File: src/rtl/uart_pkg.sv
// Shared types and constants for the UART transmit path: FSM states,
// parity modes, data-length encoding and small decode helpers.
package uart_pkg;

  typedef enum logic [2:0] {
    ST_IDLE,
    ST_START,
    ST_DATA,
    ST_PARITY,
    ST_STOP
  } state_t;

  localparam logic [1:0] PAR_NONE = 2'd0;
  localparam logic [1:0] PAR_EVEN = 2'd1;
  localparam logic [1:0] PAR_ODD  = 2'd2;

  localparam logic [1:0] BITS_5 = 2'd0;
  localparam logic [1:0] BITS_6 = 2'd1;
  localparam logic [1:0] BITS_7 = 2'd2;
  localparam logic [1:0] BITS_8 = 2'd3;

  // Index of the final data bit: 4 for BITS_5 up to 7 for BITS_8.
  function automatic logic [2:0] last_bit_index(input logic [1:0] bits);
    return {1'b1, bits};
  endfunction

  function automatic logic [7:0] data_mask(input logic [1:0] bits);
    return 8'hFF >> (BITS_8 - bits);
  endfunction

  function automatic logic parity_enabled(input logic [1:0] mode);
    return (mode == PAR_EVEN) || (mode == PAR_ODD);
  endfunction

endpackage

File: src/rtl/uart_baud_gen.sv
// Bit-period timer: counts CLK_FREQ/BAUD cycles and strobes on the last
// cycle of each bit; held at zero while clear is high.
module uart_baud_gen #(
  parameter int CLK_FREQ = 50_000_000,
  parameter int BAUD     = 9600
) (
  input  logic clk,
  input  logic reset_n,
  input  logic clear,
  output logic bit_end
);

  localparam int DIV = CLK_FREQ / BAUD;
  localparam int CW  = (DIV > 1) ? $clog2(DIV) : 1;

  logic [CW-1:0] count_reg;

  assign bit_end = !clear && (count_reg == CW'(DIV - 1));

  always_ff @(posedge clk or negedge reset_n) begin
    if (!reset_n) begin
      count_reg <= '0;
    end else if (clear || bit_end) begin
      count_reg <= '0;
    end else begin
      count_reg <= count_reg + CW'(1);
    end
  end

endmodule

File: src/rtl/uart_frame_tx.sv
// Configurable UART frame transmitter (5-8 data bits, none/even/odd parity,
// one or two stop bits) with a registered serial output and done pulse.
module uart_frame_tx
  import uart_pkg::*;
#(
  parameter int CLK_FREQ = 50_000_000,
  parameter int BAUD     = 9600
) (
  input  logic       clk,
  input  logic       reset_n,
  input  logic [7:0] tx_data,
  input  logic       tx_valid,
  output logic       tx_ready,
  input  logic [1:0] cfg_bits,
  input  logic [1:0] cfg_parity,
  input  logic       cfg_stop2,
  output logic       uart_tx,
  output logic       tx_done,
  output logic       busy
);

  localparam int DIV = CLK_FREQ / BAUD;

  if (DIV < 2) begin : g_div_check
    $error("uart_frame_tx: CLK_FREQ/BAUD must be at least 2");
  end

  state_t     state_reg, state_next;
  logic [2:0] bit_idx_reg, bit_idx_next;
  logic       ready_en_reg;
  logic [7:0] data_reg;
  logic [1:0] bits_reg;
  logic [1:0] parity_reg;
  logic       stop2_reg;
  logic       bit_end;
  logic       accept;
  logic       parity_bit;
  logic       line_next;
  logic       done_next;

  // ready_en_reg keeps tx_ready low during reset and raises it on the first edge after.
  assign tx_ready = ready_en_reg && (state_reg == ST_IDLE);
  assign busy     = !tx_ready;
  assign accept   = tx_valid && tx_ready;

  assign parity_bit = (^(data_reg & data_mask(bits_reg))) ^ (parity_reg == PAR_ODD);

  uart_baud_gen #(
    .CLK_FREQ (CLK_FREQ),
    .BAUD     (BAUD)
  ) u_baud_gen (
    .clk     (clk),
    .reset_n (reset_n),
    .clear   (state_reg == ST_IDLE),
    .bit_end (bit_end)
  );

  always_ff @(posedge clk or negedge reset_n) begin
    if (!reset_n) begin
      state_reg    <= ST_IDLE;
      bit_idx_reg  <= '0;
      ready_en_reg <= 1'b0;
    end else begin
      state_reg    <= state_next;
      bit_idx_reg  <= bit_idx_next;
      ready_en_reg <= 1'b1;
    end
  end

  always_comb begin
    state_next   = state_reg;
    bit_idx_next = bit_idx_reg;
    case (state_reg)
      ST_IDLE: begin
        bit_idx_next = '0;
        if (accept) state_next = ST_START;
      end
      ST_START: begin
        if (bit_end) state_next = ST_DATA;
      end
      ST_DATA: begin
        if (bit_end) begin
          if (bit_idx_reg == last_bit_index(bits_reg)) begin
            bit_idx_next = '0;
            state_next   = parity_enabled(parity_reg) ? ST_PARITY : ST_STOP;
          end else begin
            bit_idx_next = bit_idx_reg + 3'd1;
          end
        end
      end
      ST_PARITY: begin
        if (bit_end) state_next = ST_STOP;
      end
      ST_STOP: begin
        // bit_idx_reg counts completed stop bits.
        if (bit_end) begin
          bit_idx_next = bit_idx_reg + 3'd1;
          if (!stop2_reg || (bit_idx_reg == 3'd1)) state_next = ST_IDLE;
        end
      end
      default: state_next = ST_IDLE;
    endcase
  end

  always_comb begin
    line_next = 1'b1;
    done_next = (state_reg == ST_STOP) && (state_next == ST_IDLE);
    case (state_next)
      ST_START:  line_next = 1'b0;
      ST_DATA:   line_next = data_reg[bit_idx_next];
      ST_PARITY: line_next = parity_bit;
      default:   line_next = 1'b1;
    endcase
  end

  always_ff @(posedge clk or negedge reset_n) begin
    if (!reset_n) begin
      uart_tx <= 1'b1;
      tx_done <= 1'b0;
    end else begin
      uart_tx <= line_next;
      tx_done <= done_next;
    end
  end

  always_ff @(posedge clk or negedge reset_n) begin
    if (!reset_n) begin
      data_reg   <= '0;
      bits_reg   <= '0;
      parity_reg <= '0;
      stop2_reg  <= 1'b0;
    end else if (accept) begin
      data_reg   <= tx_data;
      bits_reg   <= cfg_bits;
      parity_reg <= cfg_parity;
      stop2_reg  <= cfg_stop2;
    end
  end

endmodule

File: config.mk
export PLATFORM = ihp-sg13g2
export DESIGN_NAME = uart_frame_tx
export DESIGN_NICKNAME = d
export VERILOG_FILES = /design/src/rtl/uart_pkg.sv /design/src/rtl/uart_baud_gen.sv /design/src/rtl/uart_frame_tx.sv
export SDC_FILE = /design/constraint.sdc
export NUM_CORES = 1
export LEC_CHECK = 0
export BUFFER_PORTS_ARGS = -buffer_cell sg13g2_buf_2
export CAP_MARGIN = 10
export CORE_ASPECT_RATIO = 0.7
export CORE_MARGIN = 17
export CORE_UTILIZATION = 50
export DETAILED_ROUTE_END_ITERATION = 6
export PLACE_DENSITY = 0.72
export SLEW_MARGIN = 10
export SYNTH_ARGS = -nofsm -noshare
export SYNTH_HDL_FRONTEND = slang
export SYNTH_SLANG_ARGS = --single-unit
File: constraint.sdc
create_clock -name clk -period 1.8 [get_ports clk]
set_input_delay 0.09 -clock clk [delete_from_list [all_inputs] [get_ports clk]]
set_output_delay 0.09 -clock clk [all_outputs]
set_load 0.005 [all_outputs]
File: ihp-sg13g2_excerpts/config.mk
# Some lines of ihp-sg13g2/config.mk
# The design's config.mk overrides what is set with ?=.
export DONT_USE_CELLS += \
sg13g2_lgcp_1 \
sg13g2_sighold \
sg13g2_slgcp_1 \
sg13g2_dfrbp_2
export MIN_ROUTING_LAYER    ?= Metal2
export MAX_ROUTING_LAYER    ?= Metal5
File: ihp-sg13g2_excerpts/tech.lef
# Some lines of ihp-sg13g2/lef/sg13g2_tech.lef
LAYER Metal2
  TYPE ROUTING ;
  DIRECTION VERTICAL ;
  PITCH 0.48 ;
  WIDTH 0.20 ;
END Metal2
LAYER Metal3
  TYPE ROUTING ;
  DIRECTION HORIZONTAL ;
  PITCH 0.42 ;
  WIDTH 0.20 ;
END Metal3
LAYER Metal4
  TYPE ROUTING ;
  DIRECTION VERTICAL ;
  PITCH 0.48 ;
  WIDTH 0.20 ;
END Metal4
LAYER Metal5
  TYPE ROUTING ;
  DIRECTION HORIZONTAL ;
  PITCH 0.42 ;
  WIDTH 0.20 ;
END Metal5
# Some lines of ihp-sg13g2/lef/sg13g2_stdcell.lef
SITE CoreSite
  CLASS CORE ;
  SIZE 0.48 BY 3.78 ;
END CoreSite
File: ihp-sg13g2_excerpts/setRC.tcl
# Some lines of ihp-sg13g2/setRC.tcl
# kohm/um and pF/um, for estimates until the routed wires are extracted.
set_layer_rc -layer Metal2 -resistance 2.53519E-03 -capacitance 1.69121E-04
set_layer_rc -layer Metal3 -resistance 1.54329E-03 -capacitance 1.82832E-04
set_layer_rc -layer Metal4 -resistance 6.31424E-04 -capacitance 1.66454E-04
set_layer_rc -layer Metal5 -resistance 6.84051E-04 -capacitance 8.57431E-05
set_wire_rc -signal -resistance 2.07259E-03 -capacitance 1.73072E-04
set_wire_rc -clock -resistance 2.48603E-03 -capacitance 1.44812E-04
File: ihp-sg13g2_excerpts/cells.lib
/* Parts of the Liberty data used for synthesis and timing (excerpt, values as in the source).
   Cells: for some kinds of gate, the type with the most instances after synthesis (run 1). It also
   covers part of the worst setup path after layout (run 1). Some of that path's arcs have their
   delay table, with only the index points near the path's slews and loads. Of an arc's conditions,
   only those that set its delay on the path are kept. Other cells, attributes and tables are
   omitted. */
/* ihp-sg13g2/lib/sg13g2_stdcell_typ_1p20V_25C.lib */
library (sg13g2_stdcell_typ_1p20V_25C) {
  delay_model : table_lookup;
  capacitive_load_unit (1,pf);
  leakage_power_unit : "1pW";
  time_unit : "1ns";
  voltage_unit : "1V";
  nom_temperature : 25;
  nom_voltage : 1.2;
  operating_conditions (sg13g2_stdcell_typ_1p20V_25C) {
    process : 1;
    temperature : 25;
    voltage : 1.2;
  }
  lu_table_template (TIMING_DELAY_7x7ds1) {
    variable_1 : input_net_transition;
    variable_2 : total_output_net_capacitance;
  }
  cell (sg13g2_a221oi_1) {
    area : 14.5152;
    pin (Y) {
      direction : "output";
      function : "!((A1*A2)+(B1*B2)+C1)";
      timing () {
        related_pin : "A1";
        timing_sense : negative_unate;
        timing_type : combinational;
        when : "(A2 * B1 * !B2 * !C1)";
        cell_rise (TIMING_DELAY_7x7ds1) {
          index_1 ("0.0186, 0.0966, 0.174");
          index_2 ("0.001, 0.0234, 0.039");
          values ( \
            "0.10679, 0.30735, 0.444921", \
            "0.135137, 0.3378, 0.475713", \
            "0.154811, 0.360753, 0.498959" \
          );
        }
      }
    }
    pin (A1) {
      direction : "input";
      capacitance : 0.00296655;
    }
    pin (A2) {
      direction : "input";
      capacitance : 0.00300247;
    }
    pin (B1) {
      direction : "input";
      capacitance : 0.00292453;
    }
    pin (B2) {
      direction : "input";
      capacitance : 0.00302059;
    }
    pin (C1) {
      direction : "input";
      capacitance : 0.0028559;
    }
  }
  cell (sg13g2_and3_2) {
    area : 12.7008;
    pin (X) {
      direction : "output";
      function : "(A*B*C)";
      timing () {
        related_pin : "A";
        timing_sense : positive_unate;
        timing_type : combinational;
        cell_rise (TIMING_DELAY_7x7ds1) {
          index_1 ("0.0186, 0.0966, 0.174");
          index_2 ("0.001, 0.0468, 0.078");
          values ( \
            "0.112059, 0.200639, 0.246412", \
            "0.146686, 0.235933, 0.281374", \
            "0.174149, 0.264959, 0.310535" \
          );
        }
      }
    }
    pin (A) {
      direction : "input";
      capacitance : 0.00255446;
    }
    pin (B) {
      direction : "input";
      capacitance : 0.00252396;
    }
    pin (C) {
      direction : "input";
      capacitance : 0.00252784;
    }
  }
  cell (sg13g2_buf_2) {
    area : 9.072;
    pin (X) {
      direction : "output";
      function : "A";
      timing () {
        related_pin : "A";
        timing_sense : positive_unate;
        timing_type : combinational;
        cell_fall (TIMING_DELAY_7x7ds1) {
          index_1 ("0.0966, 0.174, 0.3294");
          index_2 ("0.001, 0.0468");
          values ( \
            "0.0973287, 0.160149", \
            "0.121182, 0.185907", \
            "0.154834, 0.224317" \
          );
        }
      }
    }
    pin (A) {
      direction : "input";
      capacitance : 0.00261926;
    }
  }
  cell (sg13g2_dfrbpq_1) {
    area : 48.9888;
    cell_leakage_power : 510.516;
    pin (Q) {
      direction : "output";
      function : "IQ";
      timing () {
        related_pin : "CLK";
        timing_sense : non_unate;
        timing_type : rising_edge;
        cell_rise (TIMING_DELAY_7x7ds1) {
          index_1 ("0.0186, 0.0966");
          index_2 ("0.001, 0.0234");
          values ( \
            "0.156312, 0.221556", \
            "0.193883, 0.259702" \
          );
        }
      }
    }
    pin (CLK) {
      direction : "input";
      capacitance : 0.00276968;
    }
    pin (D) {
      direction : "input";
      capacitance : 0.00141962;
    }
    pin (RESET_B) {
      direction : "input";
      capacitance : 0.00508666;
    }
    ff (IQ,IQN) {
      clear : "RESET_B'";
      clocked_on : "CLK";
      next_state : "D";
    }
  }
  cell (sg13g2_mux2_1) {
    area : 18.144;
    cell_leakage_power : 246.339;
    pin (X) {
      direction : "output";
      function : "(!S*A0)+(S*A1)";
      timing () {
        related_pin : "S";
        timing_sense : negative_unate;
        timing_type : combinational;
        when : "(A0 * !A1)";
        cell_fall (TIMING_DELAY_7x7ds1) {
          index_1 ("0.174, 0.3294");
          index_2 ("0.001, 0.0234");
          values ( \
            "0.193266, 0.259153", \
            "0.223782, 0.289763" \
          );
        }
      }
    }
    pin (A0) {
      direction : "input";
      capacitance : 0.00278055;
    }
    pin (A1) {
      direction : "input";
      capacitance : 0.00288461;
    }
    pin (S) {
      direction : "input";
      capacitance : 0.00505031;
    }
  }
  cell (sg13g2_nand4_1) {
    area : 10.8864;
    pin (Y) {
      direction : "output";
      function : "!(A*B*C*D)";
      timing () {
        related_pin : "A";
        timing_sense : negative_unate;
        timing_type : combinational;
        cell_fall (TIMING_DELAY_7x7ds1) {
          index_1 ("0.0186, 0.0966");
          index_2 ("0.001, 0.0234");
          values ( \
            "0.0571422, 0.23621", \
            "0.0832838, 0.269501" \
          );
        }
      }
    }
    pin (A) {
      direction : "input";
      capacitance : 0.00287103;
    }
    pin (B) {
      direction : "input";
      capacitance : 0.00301034;
    }
    pin (C) {
      direction : "input";
      capacitance : 0.00302907;
    }
    pin (D) {
      direction : "input";
      capacitance : 0.00299934;
    }
  }
  cell (sg13g2_nor2_1) {
    area : 7.2576;
    cell_leakage_power : 82.9235;
    pin (Y) {
      direction : "output";
      function : "!(A+B)";
    }
    pin (A) {
      direction : "input";
      capacitance : 0.00304068;
    }
    pin (B) {
      direction : "input";
      capacitance : 0.00291906;
    }
  }
  cell (sg13g2_nor4_1) {
    area : 10.8864;
    pin (Y) {
      direction : "output";
      function : "!(A+B+C+D)";
      timing () {
        related_pin : "B";
        timing_sense : negative_unate;
        timing_type : combinational;
        cell_rise (TIMING_DELAY_7x7ds1) {
          index_1 ("0.0186, 0.0966, 0.174");
          index_2 ("0.001, 0.0234");
          values ( \
            "0.110973, 0.377816", \
            "0.136035, 0.404107", \
            "0.152795, 0.425111" \
          );
        }
      }
    }
    pin (A) {
      direction : "input";
      capacitance : 0.00298675;
    }
    pin (B) {
      direction : "input";
      capacitance : 0.003003;
    }
    pin (C) {
      direction : "input";
      capacitance : 0.00297233;
    }
    pin (D) {
      direction : "input";
      capacitance : 0.00283259;
    }
  }
  cell (sg13g2_xnor2_1) {
    area : 14.5152;
    cell_leakage_power : 194.767;
    pin (Y) {
      direction : "output";
      function : "!(A^B)";
    }
    pin (A) {
      direction : "input";
      capacitance : 0.00562179;
    }
    pin (B) {
      direction : "input";
      capacitance : 0.00508831;
    }
  }
}
Word-level counts from Yosys, hierarchy flattened

Index checks and enable logic that the tools add are counted.

Add/sub/neg operators: 3
Bitwise logic cells: 2
Reduce and logical (&&, ||, !) cells: 13
Order comparisons: 1
Shifts and indexed selects: 1
Mux-type cells: 17
Equality and inequality tests: 12

Operator list:

| operator                                                    | count |
|---|---|
| 2-to-1 mux 3 bit                                            | 11 |
| one-hot mux 3 bit (5 select lines)                          | 1 |
| adder 13 x 1 -> 13 bit (second input constant)              | 1 |
| equality test 13 bit (second input constant)                | 1 |
| 2-to-1 mux 13 bit                                           | 1 |
| equality test 3 x 2 -> 1 bit (second input constant)        | 4 |
| equality test 3 x 1 -> 1 bit (second input constant)        | 3 |
| one-hot mux 3 bit (3 select lines)                          | 1 |
| bitwise AND 8 bit                                           | 1 |
| XOR reduction 8 bit                                         | 1 |
| >> shifter 8 x 2 -> 8 bit (first input constant)            | 1 |
| logical NOT 3 bit                                           | 2 |
| logical AND 1 bit                                           | 4 |
| less-than comparator 3 x 4 -> 1 bit (second input constant) | 1 |
| adder 3 x 1 -> 3 bit (second input constant)                | 1 |
| binary-select mux 1 bit (select 3 bit)                      | 1 |
| equality test 3 bit                                         | 1 |
| equality test 3 bit (second input constant)                 | 1 |
| logical NOT 1 bit                                           | 3 |
| logical OR 1 bit                                            | 3 |
| one-hot mux 1 bit (3 select lines)                          | 1 |
| equality test 2 x 1 -> 1 bit (second input constant)        | 1 |
| equality test 2 bit (second input constant)                 | 1 |
| subtractor 2 bit (first input constant)                     | 1 |
| 2 further kinds                                             | 2 |

Bits in registers: 35
Word-level logic and storage cells: 59
Output and inout bits: 4
Input port bits: 16

Logic depth before layout (Yosys ltp)

Gate-level depths: netlist (run 1).

Word-level depth: 8
Gate-level depth with buffers: 10
Depth with buffers taken out: 8

By module

A second synthesis (run 1) with hierarchy kept.

Cell total of the unflattened synthesis: 201
Area, all modules: 3545.3 um^2

By module, submodules not included:

| module        | seq. area each (um^2) | cells each | times used | area an instance (um^2) |
|---|---|---|---|---|
| uart_frame_tx | 1077.8                | 134        | 1          | 2358.7 |
| uart_baud_gen | 636.9                 | 67         | 1          | 1186.6 |

Worst setup path after synthesis (run 1)

No wires, ideal clock.

Path type: reg-to-reg
Start: register u_baud_gen.count_reg[0]
End: register uart_tx
Path buffers: 1
Clock period less this slack: 1.640 ns
Library setup time: 0.127 ns
Data required time: 1.673 ns
Stages on the path, launching flop included: 10
Arrival: 1.513 ns
Slack: 0.160 ns
Cell sequence: dfrbpq_1 -> and3_2 -> nand4_1 -> or2_2 -> a221oi_1 -> buf_2 -> mux2_1 -> mux2_1 -> mux2_1 -> o21ai_1

Word-level cells in the longest chain between the ends: 7
Elaborated cells between the ends (all ways): 16
Those cells by class: eq/ne (4); mux (11); reduce/logical (1)

RTL lines:

| what                                       | line                                     | RTL |
|---|---|---|
| from (decl)                                | uart_baud_gen.sv:16                      | `logic [CW-1:0] count_reg;` |
| from (signal assigned)                     | uart_baud_gen.sv:26                      | `count_reg <= count_reg + CW'(1);` |
| equality test 13 bit *                     | uart_baud_gen.sv:18                      | `assign bit_end = !clear && (count_reg == CW'(DIV - 1));` |
| logical AND 1 bit *                        | uart_baud_gen.sv:18                      |  |
| 2-to-1 mux 3 bit, on equally long branches | uart_frame_tx.sv:96, uart_frame_tx.sv:82 |  |
| one-hot mux 3 bit (3 select lines)         | uart_frame_tx.sv:73                      | `case (state_reg)` |
| binary-select mux 1 bit (select 3 bit)     | uart_frame_tx.sv:110                     | `ST_DATA: line_next = data_reg[bit_idx_next];` |
| 2-to-1 mux 1 bit (not written as such)     | uart_frame_tx.sv:110                     |  |
| one-hot mux 1 bit (3 select lines) *       | uart_frame_tx.sv:108                     | `case (state_next)` |
| to (signal assigned)                       | uart_frame_tx.sv:121                     | `uart_tx <= line_next;` |
| to (decl)                                  | uart_frame_tx.sv:17                      | `output logic uart_tx,` |

Every way passes the cells marked *; elsewhere a longest branch is shown, timed or not. The select of a mux whose other input is x is not followed.
A chain may end at the register's enable or synchronous reset.

Final worst setup path (run 1)

Ends and elaborated chain as after synthesis.

Cells and area after synthesis (run 1), for the excerpt's cell types

Cells by type:

| cell type                     | count | area (um^2) |
|---|---|---|
| dfrbpq_1                      | 35    | 1714.6 |
| nor2_1                        | 22    | 159.7 |
| mux2_1                        | 20    | 362.9 |
| xnor2_1                       | 17    | 246.8 |
| nand4_1                       | 4     | 43.5 |
| nor4_1                        | 3     | 32.7 |
| a221oi_1                      | 2     | 29.0 |
| and3_2                        | 1     | 12.7 |
| buf_2                         | 1     | 9.1 |
| types not in the excerpt (18) | 79    | 709.4 |
| total                         | 184   | 3320.3 |

Slew, load and delay along the final worst setup path (run 1)

With extracted wires. A load is pins plus wire; the timer also models wire resistance, so a delay can differ from the table's value at that load.

Path type: reg-to-reg
Clock arrival at the launching flip-flop: 0.2216 ns

Arcs:

| cell type | timing arc | transitions  | wire delay to the input (ns) | input transition (ns) | load capacitance (pF) | cell delay (ns) |
|---|---|---|---|---|---|---|
| dfrbpq_1  | CLK -> Q   | rise -> rise | 0.0000                       | 0.0417                | 0.0173                | 0.2149 |
| and3_2    | A -> X     | rise -> rise | 0.0002                       | 0.0781                | 0.0256                | 0.1862 |
| nand4_1   | A -> Y     | rise -> fall | 0.0005                       | 0.0764                | 0.0072                | 0.1279 |
| buf_2     | A -> X     | fall -> fall | 0.0001                       | 0.1180                | 0.0233                | 0.1345 |
| nor4_1    | B -> Y     | fall -> rise | 0.0003                       | 0.0496                | 0.0058                | 0.1777 |
| nor3_1    | C -> Y     | rise -> fall | 0.0001                       | 0.1566                | 0.0060                | 0.0767 |
| a221oi_1  | A1 -> Y    | fall -> rise | 0.0001                       | 0.0512                | 0.0146                | 0.2412 |
| mux2_1    | S -> X     | rise -> fall | 0.0001                       | 0.2504                | 0.0043                | 0.2180 |
| mux2_1    | A1 -> X    | fall -> fall | 0.0000                       | 0.0384                | 0.0046                | 0.1169 |
| o21ai_1   | A1 -> Y    | fall -> rise | 0.0000                       | 0.0390                | 0.0029                | 0.0876 |

Arrival: 1.8044 ns
Data required time: 1.8919 ns
Slack: 0.0876 ns

==> impl_summary.txt, run 1 <==
----------------------------------------------------
[Clocking]
  Number of sinks handled by clock tree synthesis ... 35
  Number of buffers inserted for hold repair after clock tree synthesis ... 0
  Clock Tree Buf Depth ... 2
  H-Tree Depth ... 3
  Root cell of the clock tree ... buf_4
  Insertion delay to the later sink of the worst-skew pair ... between 200 and 250 ps
  Clock tree from TritonCTS ... built
  Clock transition at the register clock pins on the worst setup and hold paths after CTS ... approximately 40 ps
  TritonCTS buffer count ... 9

[Synth]
  Yosys top cell area share ... 0.516
  Fraction of the yosys area taken by sequential cells ... 0.516
  Area contributors post-synth ... dfrbpq_1 (52%), mux2_1 (11%), xnor2_1 (7.4%)
  Distinct cell type count after synthesis ... 27
  Synthesized flop and latch total ... 35
  Netlist area before placement ... between 3000 and 4000 um^2
  Cell accounting for the most synthesized area ... dfrbpq_1
  Number of warning messages in the yosys log ... 1
  Post-synthesis area per instance ... around 18 um^2
  Count of mapped cells out of synthesis ... between 150 and 200
  Net count after synthesis ... 200

[Power and ir drop]
  Leak ... approximately 0.17 uW
  Overall Power ... ~2300 uW
  Peak supply drop ... 4.90 mV
  Areal power density over the cells ... slightly above 600 nW/um^2

[Final layout]
  Post-route design area ... 3770 um^2
  Area growth from synthesis to layout ... 13.4%
  Final layout net count ... roughly 240
  Total of fill cells in the finished design ... between 300 and 400
  Count of antenna diodes in the layout ... 0
  Largest register FFs ... 13
  Fraction of layout instances using a drive strength above 1 ... 0.152

[Routing]
  Highest Signal Layer ... Metal5
  Detailed-route wire length ... approximately 5.7 mm
  DR WL Metal4 ... around 260 um
  Drt pass-1 iters ... 4
  DRC violation count after routing ... 0
  Average via count per standard cell ... between 6 and 7
  Antenna Violating Nets Remaining ... 0
  Total length of routed Metal3 wires ... 2.73 mm
  Wire length on Metal2 ... between 2 and 3 mm
  DRC violation total after the first TritonRoute iteration ... between 60 and 70
  Number of vias in the routed layout ... 1440
  Average wire per cell in the routed design ... around 25 um

[Setup path]
  Largest delay contributor family on the critical path ... simple AND/OR/NAND/NOR gates
  Kind of start point of the critical path ... flop
  CP Cell Sequence ... and3_2 > nand4_1 > buf_2 > nor4_1 > nor3_1 > a221oi_1 > mux2_1 > mux2_1 > o21ai_1
  Critical register-to-register path endpoint ... uart_tx
  Largest fanout of any net on the critical path ... 5
  Critical path arrival ... roughly 1800 ps
  Class of the most critical setup path ... flop to flop
  Number of cells on the worst reg-to-reg path ... 9
  Kind of capture point of the worst setup path ... flop
  Worst path depth ... 9
  Worst Path Required ... between 1500 and 2000 ps
  Slowest library cell on the worst path ... a221oi_1
  Delay contributed by the slowest stage of the critical path ... roughly 240 ps
  Number of buffers and inverters on the critical path ... 1
  Setup slack of the most critical reg-to-reg path ... slightly below 90 ps
  Dominant cell type by count on the critical path ... mux2_1
  Worst reg2reg path startpoint ... u_baud_gen.count_reg[0]

[Global route]
  Via count of the first global-routing pass ... 1527
  Wire length of the first global-routing pass ... 9.32 mm
  Number of antenna violations at the first check in global routing ... 0
  Grt ovf ... 0
  Maximum number of pins on one net before global-route repair ... 9
  Total GRT Usage ... 0.0629

[Die]
  Area of the die ... between 10000 and 15000 um^2
  Overall die width ... ~130 um
  Core area ... between 6000 and 7000 um^2
  I/O Pins ... 20
  Number of tap instances ... 0
  Die boundary height ... between 100 and 150 um
  Initial core utilization ... 0.533
  Number of placement rows ... 17

[STA]
  Number of max-slew violations in the final report ... 0
  Period utilization ... 0.951
  Final hold violations ... 0
  Final period demand of the worst path ... about 1700 ps
  Fin Clk Skew ... 5.38 ps
  Remaining max-slew budget at the tightest pin ... 0.891
  Max Fclk ... roughly 580 MHz
  Worst-Margin Slew ... approximately 270 ps
  Max-fanout violation count ... 0
  Number of failing setup endpoints in the final timing report ... 0

[Run status]
  Run status ... finished clean

[Placed design]
  Count of buffers from port buffering ... 19
  Routability-driven placement congestion ratio ... about 0.48
  Placed Area ... about 3600 um^2
  HPWL after DPL ... 4.49 mm

[Min path]
  Tightest Hold Check Type ... input pin to flop
  Count of cells along the worst hold path ... 2
  Hold Crit Endpoint ... data_reg[5]
  Startpoint of the worst hold path ... tx_data[5]

[Job]
  Max cap viols ... 0

----------------------------------------------------
-- worst max-delay path by stage --
stage	to	startpoint	slack, ps
after floorplan	uart_tx	u_baud_gen.count_reg[0]	160
after global placement	uart_tx	u_baud_gen.count_reg[0]	140
after detailed placement	uart_tx	u_baud_gen.count_reg[0]	70
after CTS	uart_tx	u_baud_gen.count_reg[0]	60
after global routing	uart_tx	u_baud_gen.count_reg[0]	-40
final	uart_tx	u_baud_gen.count_reg[0]	90
-- routing by layer --
layer	global-route usage	up-vias
Metal1	-	743
Metal2	0.145	628
Metal3	0.110	65
Metal4	0.00105	4
Metal5	0	-
-- worst register-to-register path, stage delays in order, from the launching register on --
cell and delay [ps]:
dfrbpq_1 210, and3_2 190, nand4_1 130, buf_2 130, nor4_1 180, nor3_1 80, a221oi_1 240, mux2_1 220
mux2_1 120, o21ai_1 90
-- cells in the mapped netlist --
cell and instances:
a21o_1 2, a21oi_1 1, a221oi_1 2, a22oi_1 2, and2_1 5, and3_2 1
and4_1 3, buf_1 4, buf_2 1, dfrbpq_1 35, inv_1 13, mux2_1 20
nand2_1 14, nand2b_1 1, nand3_1 5, nand4_1 4, nor2_1 22, nor2_2 1
nor2b_1 4, nor3_1 5, nor4_1 3, o21ai_1 9, or2_2 1, or4_1 1
tiehi 1, xnor2_1 17, xor2_1 7
-- logic make-up after synthesis --
| logic type | after synthesis | synth area share |
|---|---|---|
| simple gates | 70 | 0.184 |
| other cells | 1 | 0.00219 |
| flops | 35 | 0.516 |
| xor+xnor | 24 | 0.105 |
| mux | 20 | 0.109 |
| buf+inv | 18 | 0.0328 |
| compound gates | 16 | 0.0503 |
-- cell usage in the layout (no fill, tap or decap), types with 3 or more instances in the layout --
cell | Yosys | routed
dfrbpq_1 | 35 | 35
nor2_1 | 22 | 22
buf_2 | 1 | 22
mux2_1 | 20 | 20
inv_1 | 13 | 18
xnor2_1 | 17 | 17
buf_1 | 4 | 16
nand2_1 | 14 | 14
o21ai_1 | 9 | 9
buf_4 | 0 | 9
xor2_1 | 7 | 7
and2_1 | 5 | 5
nor3_1 | 5 | 5
nand3_1 | 5 | 5
nor2b_1 | 4 | 4
nand4_1 | 4 | 4
and4_1 | 3 | 3
-- where the power goes --
part | internal (uW) | switching, uW
Combinational | 289 | 222
Clock | 191 | 185
Sequential | 1320 | 112
Total | 1800 | 519
-- timing repair --
action                                  4_1_cts  5_1_grt
setup buffers                                 0        4
resized for setup                             0        3
endpoints found under the setup margin        0        1
-- layout make-up --
class                      instances  area, um^2  area share
multi-input combinational        130        1500       0.398
tie                                1        7.26     0.00193
clock inverter                     5        27.2     0.00723
inverter                          13        70.8      0.0188
timing repair buffer              38         316      0.0838
clock buffer                       9         131      0.0347
sequential                        35        1710       0.455
-- per-stage QoR --
step,setup TNS [ps],setup slack (ps),hold slack (ps),util,instances
after floorplan,0,160,187,-,184
after detailed placement,0,68.3,283,0.572,213
final,0,87.6,53.7,0.605,231
after CTS,0,56.0,42.3,0.598,227
after global routing,-41.7,-41.7,31.5,0.605,231
after global placement,0,144,279,0.572,213
No activity file was read; power rests on OpenSTA's default activity.
==> run 2, diff against run 1 <==
--- a/config.mk
+++ b/config.mk
@@ -7,11 +7,13 @@
 export LEC_CHECK = 0
 export BUFFER_PORTS_ARGS = -buffer_cell sg13g2_buf_2
 export CAP_MARGIN = 10
+export CELL_PAD_IN_SITES_DETAIL_PLACEMENT = 0
+export CELL_PAD_IN_SITES_GLOBAL_PLACEMENT = 1
 export CORE_ASPECT_RATIO = 0.7
 export CORE_MARGIN = 17
-export CORE_UTILIZATION = 50
+export CORE_UTILIZATION = 47
 export DETAILED_ROUTE_END_ITERATION = 6
-export PLACE_DENSITY = 0.72
+export PLACE_DENSITY = 0.81
 export SLEW_MARGIN = 10
 export SYNTH_ARGS = -nofsm -noshare
 export SYNTH_HDL_FRONTEND = slang
==> impl_summary.txt, run 2 (same netlist as run 1, synthesis figures left out) <==
----------------------------------------------------
[Run status]
  Run status ... finished clean

[Clocking]
  Number of buffers inserted for hold repair after clock tree synthesis ... 0
  TritonCTS buffer count ... 9
  Insertion delay to the later sink of the worst-skew pair ... around 220 ps
  Number of sinks handled by clock tree synthesis ... 35
  Clock tree from TritonCTS ... built
  Clock Tree Buf Depth ... 2
  H-Tree Depth ... 3
  Clock transition at the register clock pins on the worst setup and hold paths after CTS ... approximately 40 ps
  Root cell of the clock tree ... buf_4

[Global route]
  Wire length of the first global-routing pass ... around 9.4 mm
  Maximum number of pins on one net before global-route repair ... 9
  Number of antenna violations at the first check in global routing ... 0
  Grt ovf ... 0
  Via count of the first global-routing pass ... around 1500
  Total GRT Usage ... 0.0609

[Final layout]
  Fraction of layout instances using a drive strength above 1 ... 0.151
  Total of fill cells in the finished design ... 370
  Area growth from synthesis to layout ... 13.4%
  Core occupancy in the finished layout ... 0.554
  Leading cell type in the layout, fill and taps excluded ... dfrbpq_1
  Count of antenna diodes in the layout ... 0
  Most frequent cells in the layout ... dfrbpq_1 (34), nor2_1 (22), buf_2 (22), mux2_1 (20), inv_1 (18)
  Multi-input logic area ... between 1000 and 1500 um^2
  Largest register FFs ... 13
  Register Area ... about 1700 um^2
  Layout Cells excl Fill ... between 200 and 250
  Final layout net count ... ~250

[STA]
  Fin Clk Skew ... 3.92 ps
  Max-fanout violation count ... 0
  Max Fclk ... 580 MHz
  Number of max-slew violations in the final report ... 0
  Number of failing setup endpoints in the final timing report ... 0
  Worst-Margin Slew ... around 260 ps
  Final hold violations ... 0
  Final period demand of the worst path ... 1720 ps
  Total negative slack for setup checks ... 0 ps
  Period utilization ... 0.958
  Remaining max-slew budget at the tightest pin ... 0.895

[Min path]
  Startpoint of the worst hold path ... tx_data[3]
  Count of cells along the worst hold path ... 2
  Tightest Hold Check Type ... input pin to flop
  Hold Crit Endpoint ... data_reg[3]

[Die]
  Initial core utilization ... 0.489
  Number of placement rows ... 18
  Die boundary height ... 104 um
  Area of the die ... approximately 14000 um^2
  I/O Pins ... 20
  Core area ... between 6000 and 7000 um^2
  Overall die width ... ~130 um
  Number of tap instances ... 0

[Setup path]
  Critical register-to-register path endpoint ... uart_tx
  Worst reg2reg path startpoint ... bits_reg[1]
  Number of cells on the worst reg-to-reg path ... 9
  Class of the most critical setup path ... flop to flop
  Setup slack of the most critical reg-to-reg path ... between 70 and 80 ps
  Kind of start point of the critical path ... flop
  Critical path arrival ... 1810 ps
  Kind of capture point of the worst setup path ... flop
  Worst Path Required ... 1890 ps
  Largest fanout of any net on the critical path ... 5

[Power and ir drop]
  Areal power density over the cells ... 612 nW/um^2
  Peak supply drop ... ~6.6 mV
  Leak ... about 0.21 uW

[Routing]
  Drt pass-1 iters ... 4
  Antenna Violating Nets Remaining ... 0
  Average via count per standard cell ... 6.23
  DRC violation count after routing ... 0
  DRC violation total after the first TritonRoute iteration ... roughly 140
  Average wire per cell in the routed design ... 24.0 um
  Number of vias in the routed layout ... 1446
  Detailed-route wire length ... 5.57 mm

[Placed design]
  Count of buffers from port buffering ... 19
  Placed cell count ... 214
  Routability-driven placement congestion ratio ... roughly 0.48
  HPWL after DPL ... roughly 4.4 mm

[Job]
  Max cap viols ... 0

----------------------------------------------------
run 2: changes by cell type in the layout (fill, tap and decap cells not counted):
cell	change
nor4_2	-1
buf_1	+1
nor4_1	+1
dfrbpq_1	-1
dfrbpq_2	+1
run 2: worst max-delay path, stage by stage (launching register included):
cell	delay, ps
dfrbpq_1	230
xnor2_1	200
nand4_1	220
and2_1	130
a221oi_1	140
buf_2	160
mux2_1	190
mux2_1	120
mux2_1	120
o21ai_1	90
run 2: what timing repair did:
item / in CTS / in global routing
resized for setup: 0 / 3
endpoints found under the setup margin: 0 / 1
setup buffers: 0 / 4
run 2: routing by layer:
layer   GRT usage  vias to the layer above  share of wire  wire, um
Metal5          0                        -              0         0
Metal4    0.00101                        0          0.052       292
Metal3      0.100                       55           0.46      2560
Metal2      0.148                      645           0.49      2710
Metal1          -                      746              -         -
run 2: where the power goes:
part,internal [uW],switching (uW),total [uW]
combinational,287,211,498
clock,191,180,372
sequential,1320,114,1430
total,1800,506,2300
run 2: how the worst max path moves through the flow:
| stage | slack (ps) | startpoint | end | depth (start not counted) |
|---|---|---|---|---|
| 5_1_grt | -20 | bits_reg[1] | uart_tx | 9 |
| 6_report | 80 | bits_reg[1] | uart_tx | 9 |
| 4_1_cts | 10 | u_baud_gen.count_reg[0] | uart_tx | 9 |
| 2_1_floorplan | 160 | u_baud_gen.count_reg[0] | uart_tx | 9 |
| 3_5_place_dp | 30 | u_baud_gen.count_reg[0] | uart_tx | 9 |
| 3_3_place_gp | 140 | u_baud_gen.count_reg[0] | uart_tx | 9 |
run 2: layout make-up:
| class | instances | area share |
|---|---|---|
| tie | 1 | 0.00193 |
| clock buffer | 9 | 0.0347 |
| sequential | 35 | 0.456 |
| inverter | 13 | 0.0188 |
| clock inverter | 5 | 0.00723 |
| timing repair buffer | 39 | 0.0858 |
| multi-input combinational | 130 | 0.396 |
run 2: through the flow:
step / cell area (um^2) / hold slack [ps] / setup WS (ps) / total power (uW)
2_1_floorplan: 3320 / 187 / 160 / 1810
3_3_place_gp: 3570 / 278 / 138 / 1930
3_5_place_dp: 3570 / 283 / 26.1 / 1950
4_1_cts: 3730 / 50.0 / 12.1 / 2320
5_1_grt: 3760 / 35.7 / -24.3 / 2430
6_report: 3760 / 59.8 / 75.9 / 2300
==> run 3, diff against run 2 <==
--- a/config.mk
+++ b/config.mk
@@ -11,9 +11,10 @@
 export CELL_PAD_IN_SITES_GLOBAL_PLACEMENT = 1
 export CORE_ASPECT_RATIO = 0.7
 export CORE_MARGIN = 17
-export CORE_UTILIZATION = 47
+export CORE_UTILIZATION = 49
+export CTS_BUF_LIST = sg13g2_buf_2 sg13g2_buf_4 sg13g2_buf_8
 export DETAILED_ROUTE_END_ITERATION = 6
-export PLACE_DENSITY = 0.81
+export PLACE_DENSITY = 0.84
 export SLEW_MARGIN = 10
 export SYNTH_ARGS = -nofsm -noshare
 export SYNTH_HDL_FRONTEND = slang
==> impl_summary.txt, run 3 (same netlist as run 1, synthesis figures left out) <==
----------------------------------------------------
[Global route]
  Via count of the first global-routing pass ... roughly 1400
  Wire length of the first global-routing pass ... 8.73 mm
  Total GRT Usage ... 0.0597
  Grt ovf ... 0
  Maximum number of pins on one net before global-route repair ... 9
  Number of antenna violations at the first check in global routing ... 0

[Routing]
  Average wire per cell in the routed design ... approximately 24 um
  Number of vias in the routed layout ... roughly 1400
  Average via count per standard cell ... between 5 and 6
  Drt pass-1 iters ... 4
  DRC violation count after routing ... 0
  Total length of routed Metal3 wires ... roughly 2.6 mm
  DRC violation total after the first TritonRoute iteration ... approximately 120
  Wire length on Metal2 ... around 2.7 mm
  DR WL Metal4 ... 144 um
  Detailed-route wire length ... between 5 and 6 mm
  Antenna Violating Nets Remaining ... 0

[Clocking]
  Insertion delay to the later sink of the worst-skew pair ... ~230 ps
  Clock tree from TritonCTS ... built
  H-Tree Depth ... 3
  TritonCTS buffer count ... 9
  Root cell of the clock tree ... buf_4
  Clock transition at the register clock pins on the worst setup and hold paths after CTS ... roughly 40 ps
  Number of sinks handled by clock tree synthesis ... 35
  Clock Tree Buf Depth ... 2

[Setup path]
  Kind of start point of the critical path ... flop
  Critical register-to-register path endpoint ... uart_tx
  Critical path arrival ... between 1500 and 2000 ps
  Number of cells on the worst reg-to-reg path ... 10
  Worst reg2reg path startpoint ... u_baud_gen.count_reg[0]
  Worst Path Required ... 1900 ps
  Slowest library cell on the worst path ... dfrbpq_1
  Delay contributed by the slowest stage of the critical path ... 210 ps
  Largest fanout of any net on the critical path ... 5
  Largest delay contributor family on the critical path ... simple AND/OR/NAND/NOR gates
  Kind of capture point of the worst setup path ... flop
  CP Cell Sequence ... and3_2 > nand4_1 > buf_2 > nor4_1 > nor3_1 > a221oi_1 > buf_2 > mux2_1 > mux2_1 > o21ai_1
  Class of the most critical setup path ... flop to flop
  Number of buffers and inverters on the critical path ... 2
  Setup slack of the most critical reg-to-reg path ... 60 ps

[Final layout]
  Area growth from synthesis to layout ... 13.3%
  Final layout net count ... ~240
  Fraction of layout instances using a drive strength above 1 ... 0.161
  Most frequent cells in the layout ... dfrbpq_1 (35), buf_2 (24), nor2_1 (22), mux2_1 (20), inv_1 (18)
  Largest register FFs ... 13
  Leading cell type in the layout, fill and taps excluded ... dfrbpq_1
  Layout Cells excl Fill ... 230
  Count of antenna diodes in the layout ... 0

[Placed design]
  HPWL after DPL ... between 4 and 5 mm
  Placed cell count ... 212
  Routability-driven placement congestion ratio ... ~0.48
  Count of buffers from port buffering ... 19

[Power and ir drop]
  Leak ... roughly 0.18 uW
  Portion of total power attributed to the clock network ... 0.162
  Switching portion of total power ... 0.220
  Areal power density over the cells ... 611 nW/um^2
  Share of power burned in combinational logic ... 0.213
  Peak supply drop ... ~9.4 mV
  Internal portion of total power ... around 1800 uW
  Sequential fraction of design power ... 0.625
  Switching power summed over all nets ... between 500 and 600 uW

[Die]
  Area of the die ... ~14000 um^2
  I/O Pins ... 20
  Core area ... roughly 6300 um^2
  Overall die width ... 132 um
  Die boundary height ... slightly above 100 um
  Number of tap instances ... 0
  Number of placement rows ... 17
  Initial core utilization ... 0.528

[STA]
  Number of max-slew violations in the final report ... 0
  Remaining max-slew budget at the tightest pin ... 0.861
  Number of failing setup endpoints in the final timing report ... 0
  Max Fclk ... about 580 MHz
  Worst-Margin Slew ... ~350 ps
  Final period demand of the worst path ... approximately 1700 ps
  Max-fanout violation count ... 0
  Total negative slack for setup checks ... 0 ps
  Final hold violations ... 0
  Period utilization ... 0.966
  Fin Clk Skew ... ~6.1 ps

[Run status]
  Run status ... finished clean

[Min path]
  Count of cells along the worst hold path ... 2
  Hold Crit Endpoint ... data_reg[5]
  Startpoint of the worst hold path ... tx_data[5]
  Tightest Hold Check Type ... input pin to flop

[Job]
  Max cap viols ... 0

----------------------------------------------------
[run 3: cell type report]
cell class | instances | area, um^2
Clock buffer | 9 | 131
Multi-Input combinational cell | 130 | 1500
Fill cell | 331 | 2530
Inverter | 13 | 70.8
Tie cell | 1 | 7.26
Clock inverter | 5 | 27.2
Sequential cell | 35 | 1710
Timing Repair Buffer | 37 | 312
[run 3: power groups by stage]
stage	clock (uW)	combinational [uW]	sequential [uW]
floorplan	0	396	1410
global placement	0	479	1450
detailed placement	0	484	1450
CTS	383	489	1440
global route	424	523	1460
finish	373	489	1440
[run 3: through the flow]
stage / hold slack [ps] / setup slack [ps] / utilization / power (uW) / cell area [um^2]
CTS: 43.7 / 12.8 / 0.591 / 2310 / 3720
floorplan: 187 / 160 / - / 1810 / 3320
global route: 26.4 / -18.2 / 0.598 / 2410 / 3760
detailed placement: 283 / 20.2 / 0.566 / 1940 / 3560
finish: 54.3 / 61.7 / 0.598 / 2300 / 3760
global placement: 280 / 138 / 0.566 / 1930 / 3560
[run 3: metal layers]
| metal | part of all wire | vias to the layer above | global-route usage |
|---|---|---|---|
| Metal5 | 0 | - | 0 |
| Metal4 | 0.026 | 0 | 0 |
| Metal3 | 0.48 | 37 | 0.103 |
| Metal2 | 0.50 | 596 | 0.140 |
| Metal1 | - | 740 | - |
[run 3: how the worst max path moves through the flow]
stage / startpoint / end / slack [ps] / cells past startpoint
2_1_floorplan: u_baud_gen.count_reg[0] / uart_tx / 160 / 9
3_3_place_gp: u_baud_gen.count_reg[0] / uart_tx / 140 / 9
3_5_place_dp: u_baud_gen.count_reg[0] / uart_tx / 20 / 9
4_1_cts: u_baud_gen.count_reg[0] / uart_tx / 10 / 9
5_1_grt: u_baud_gen.count_reg[0] / uart_tx / -20 / 10
6_report: u_baud_gen.count_reg[0] / uart_tx / 60 / 10
[run 3: what timing repair did]
| action | in CTS | in global routing |
|---|---|---|
| setup endpoints to repair | 0 | 1 |
| gates resized for setup | 0 | 3 |
| hold buffers | 0 | 0 |
| setup buffers | 0 | 4 |
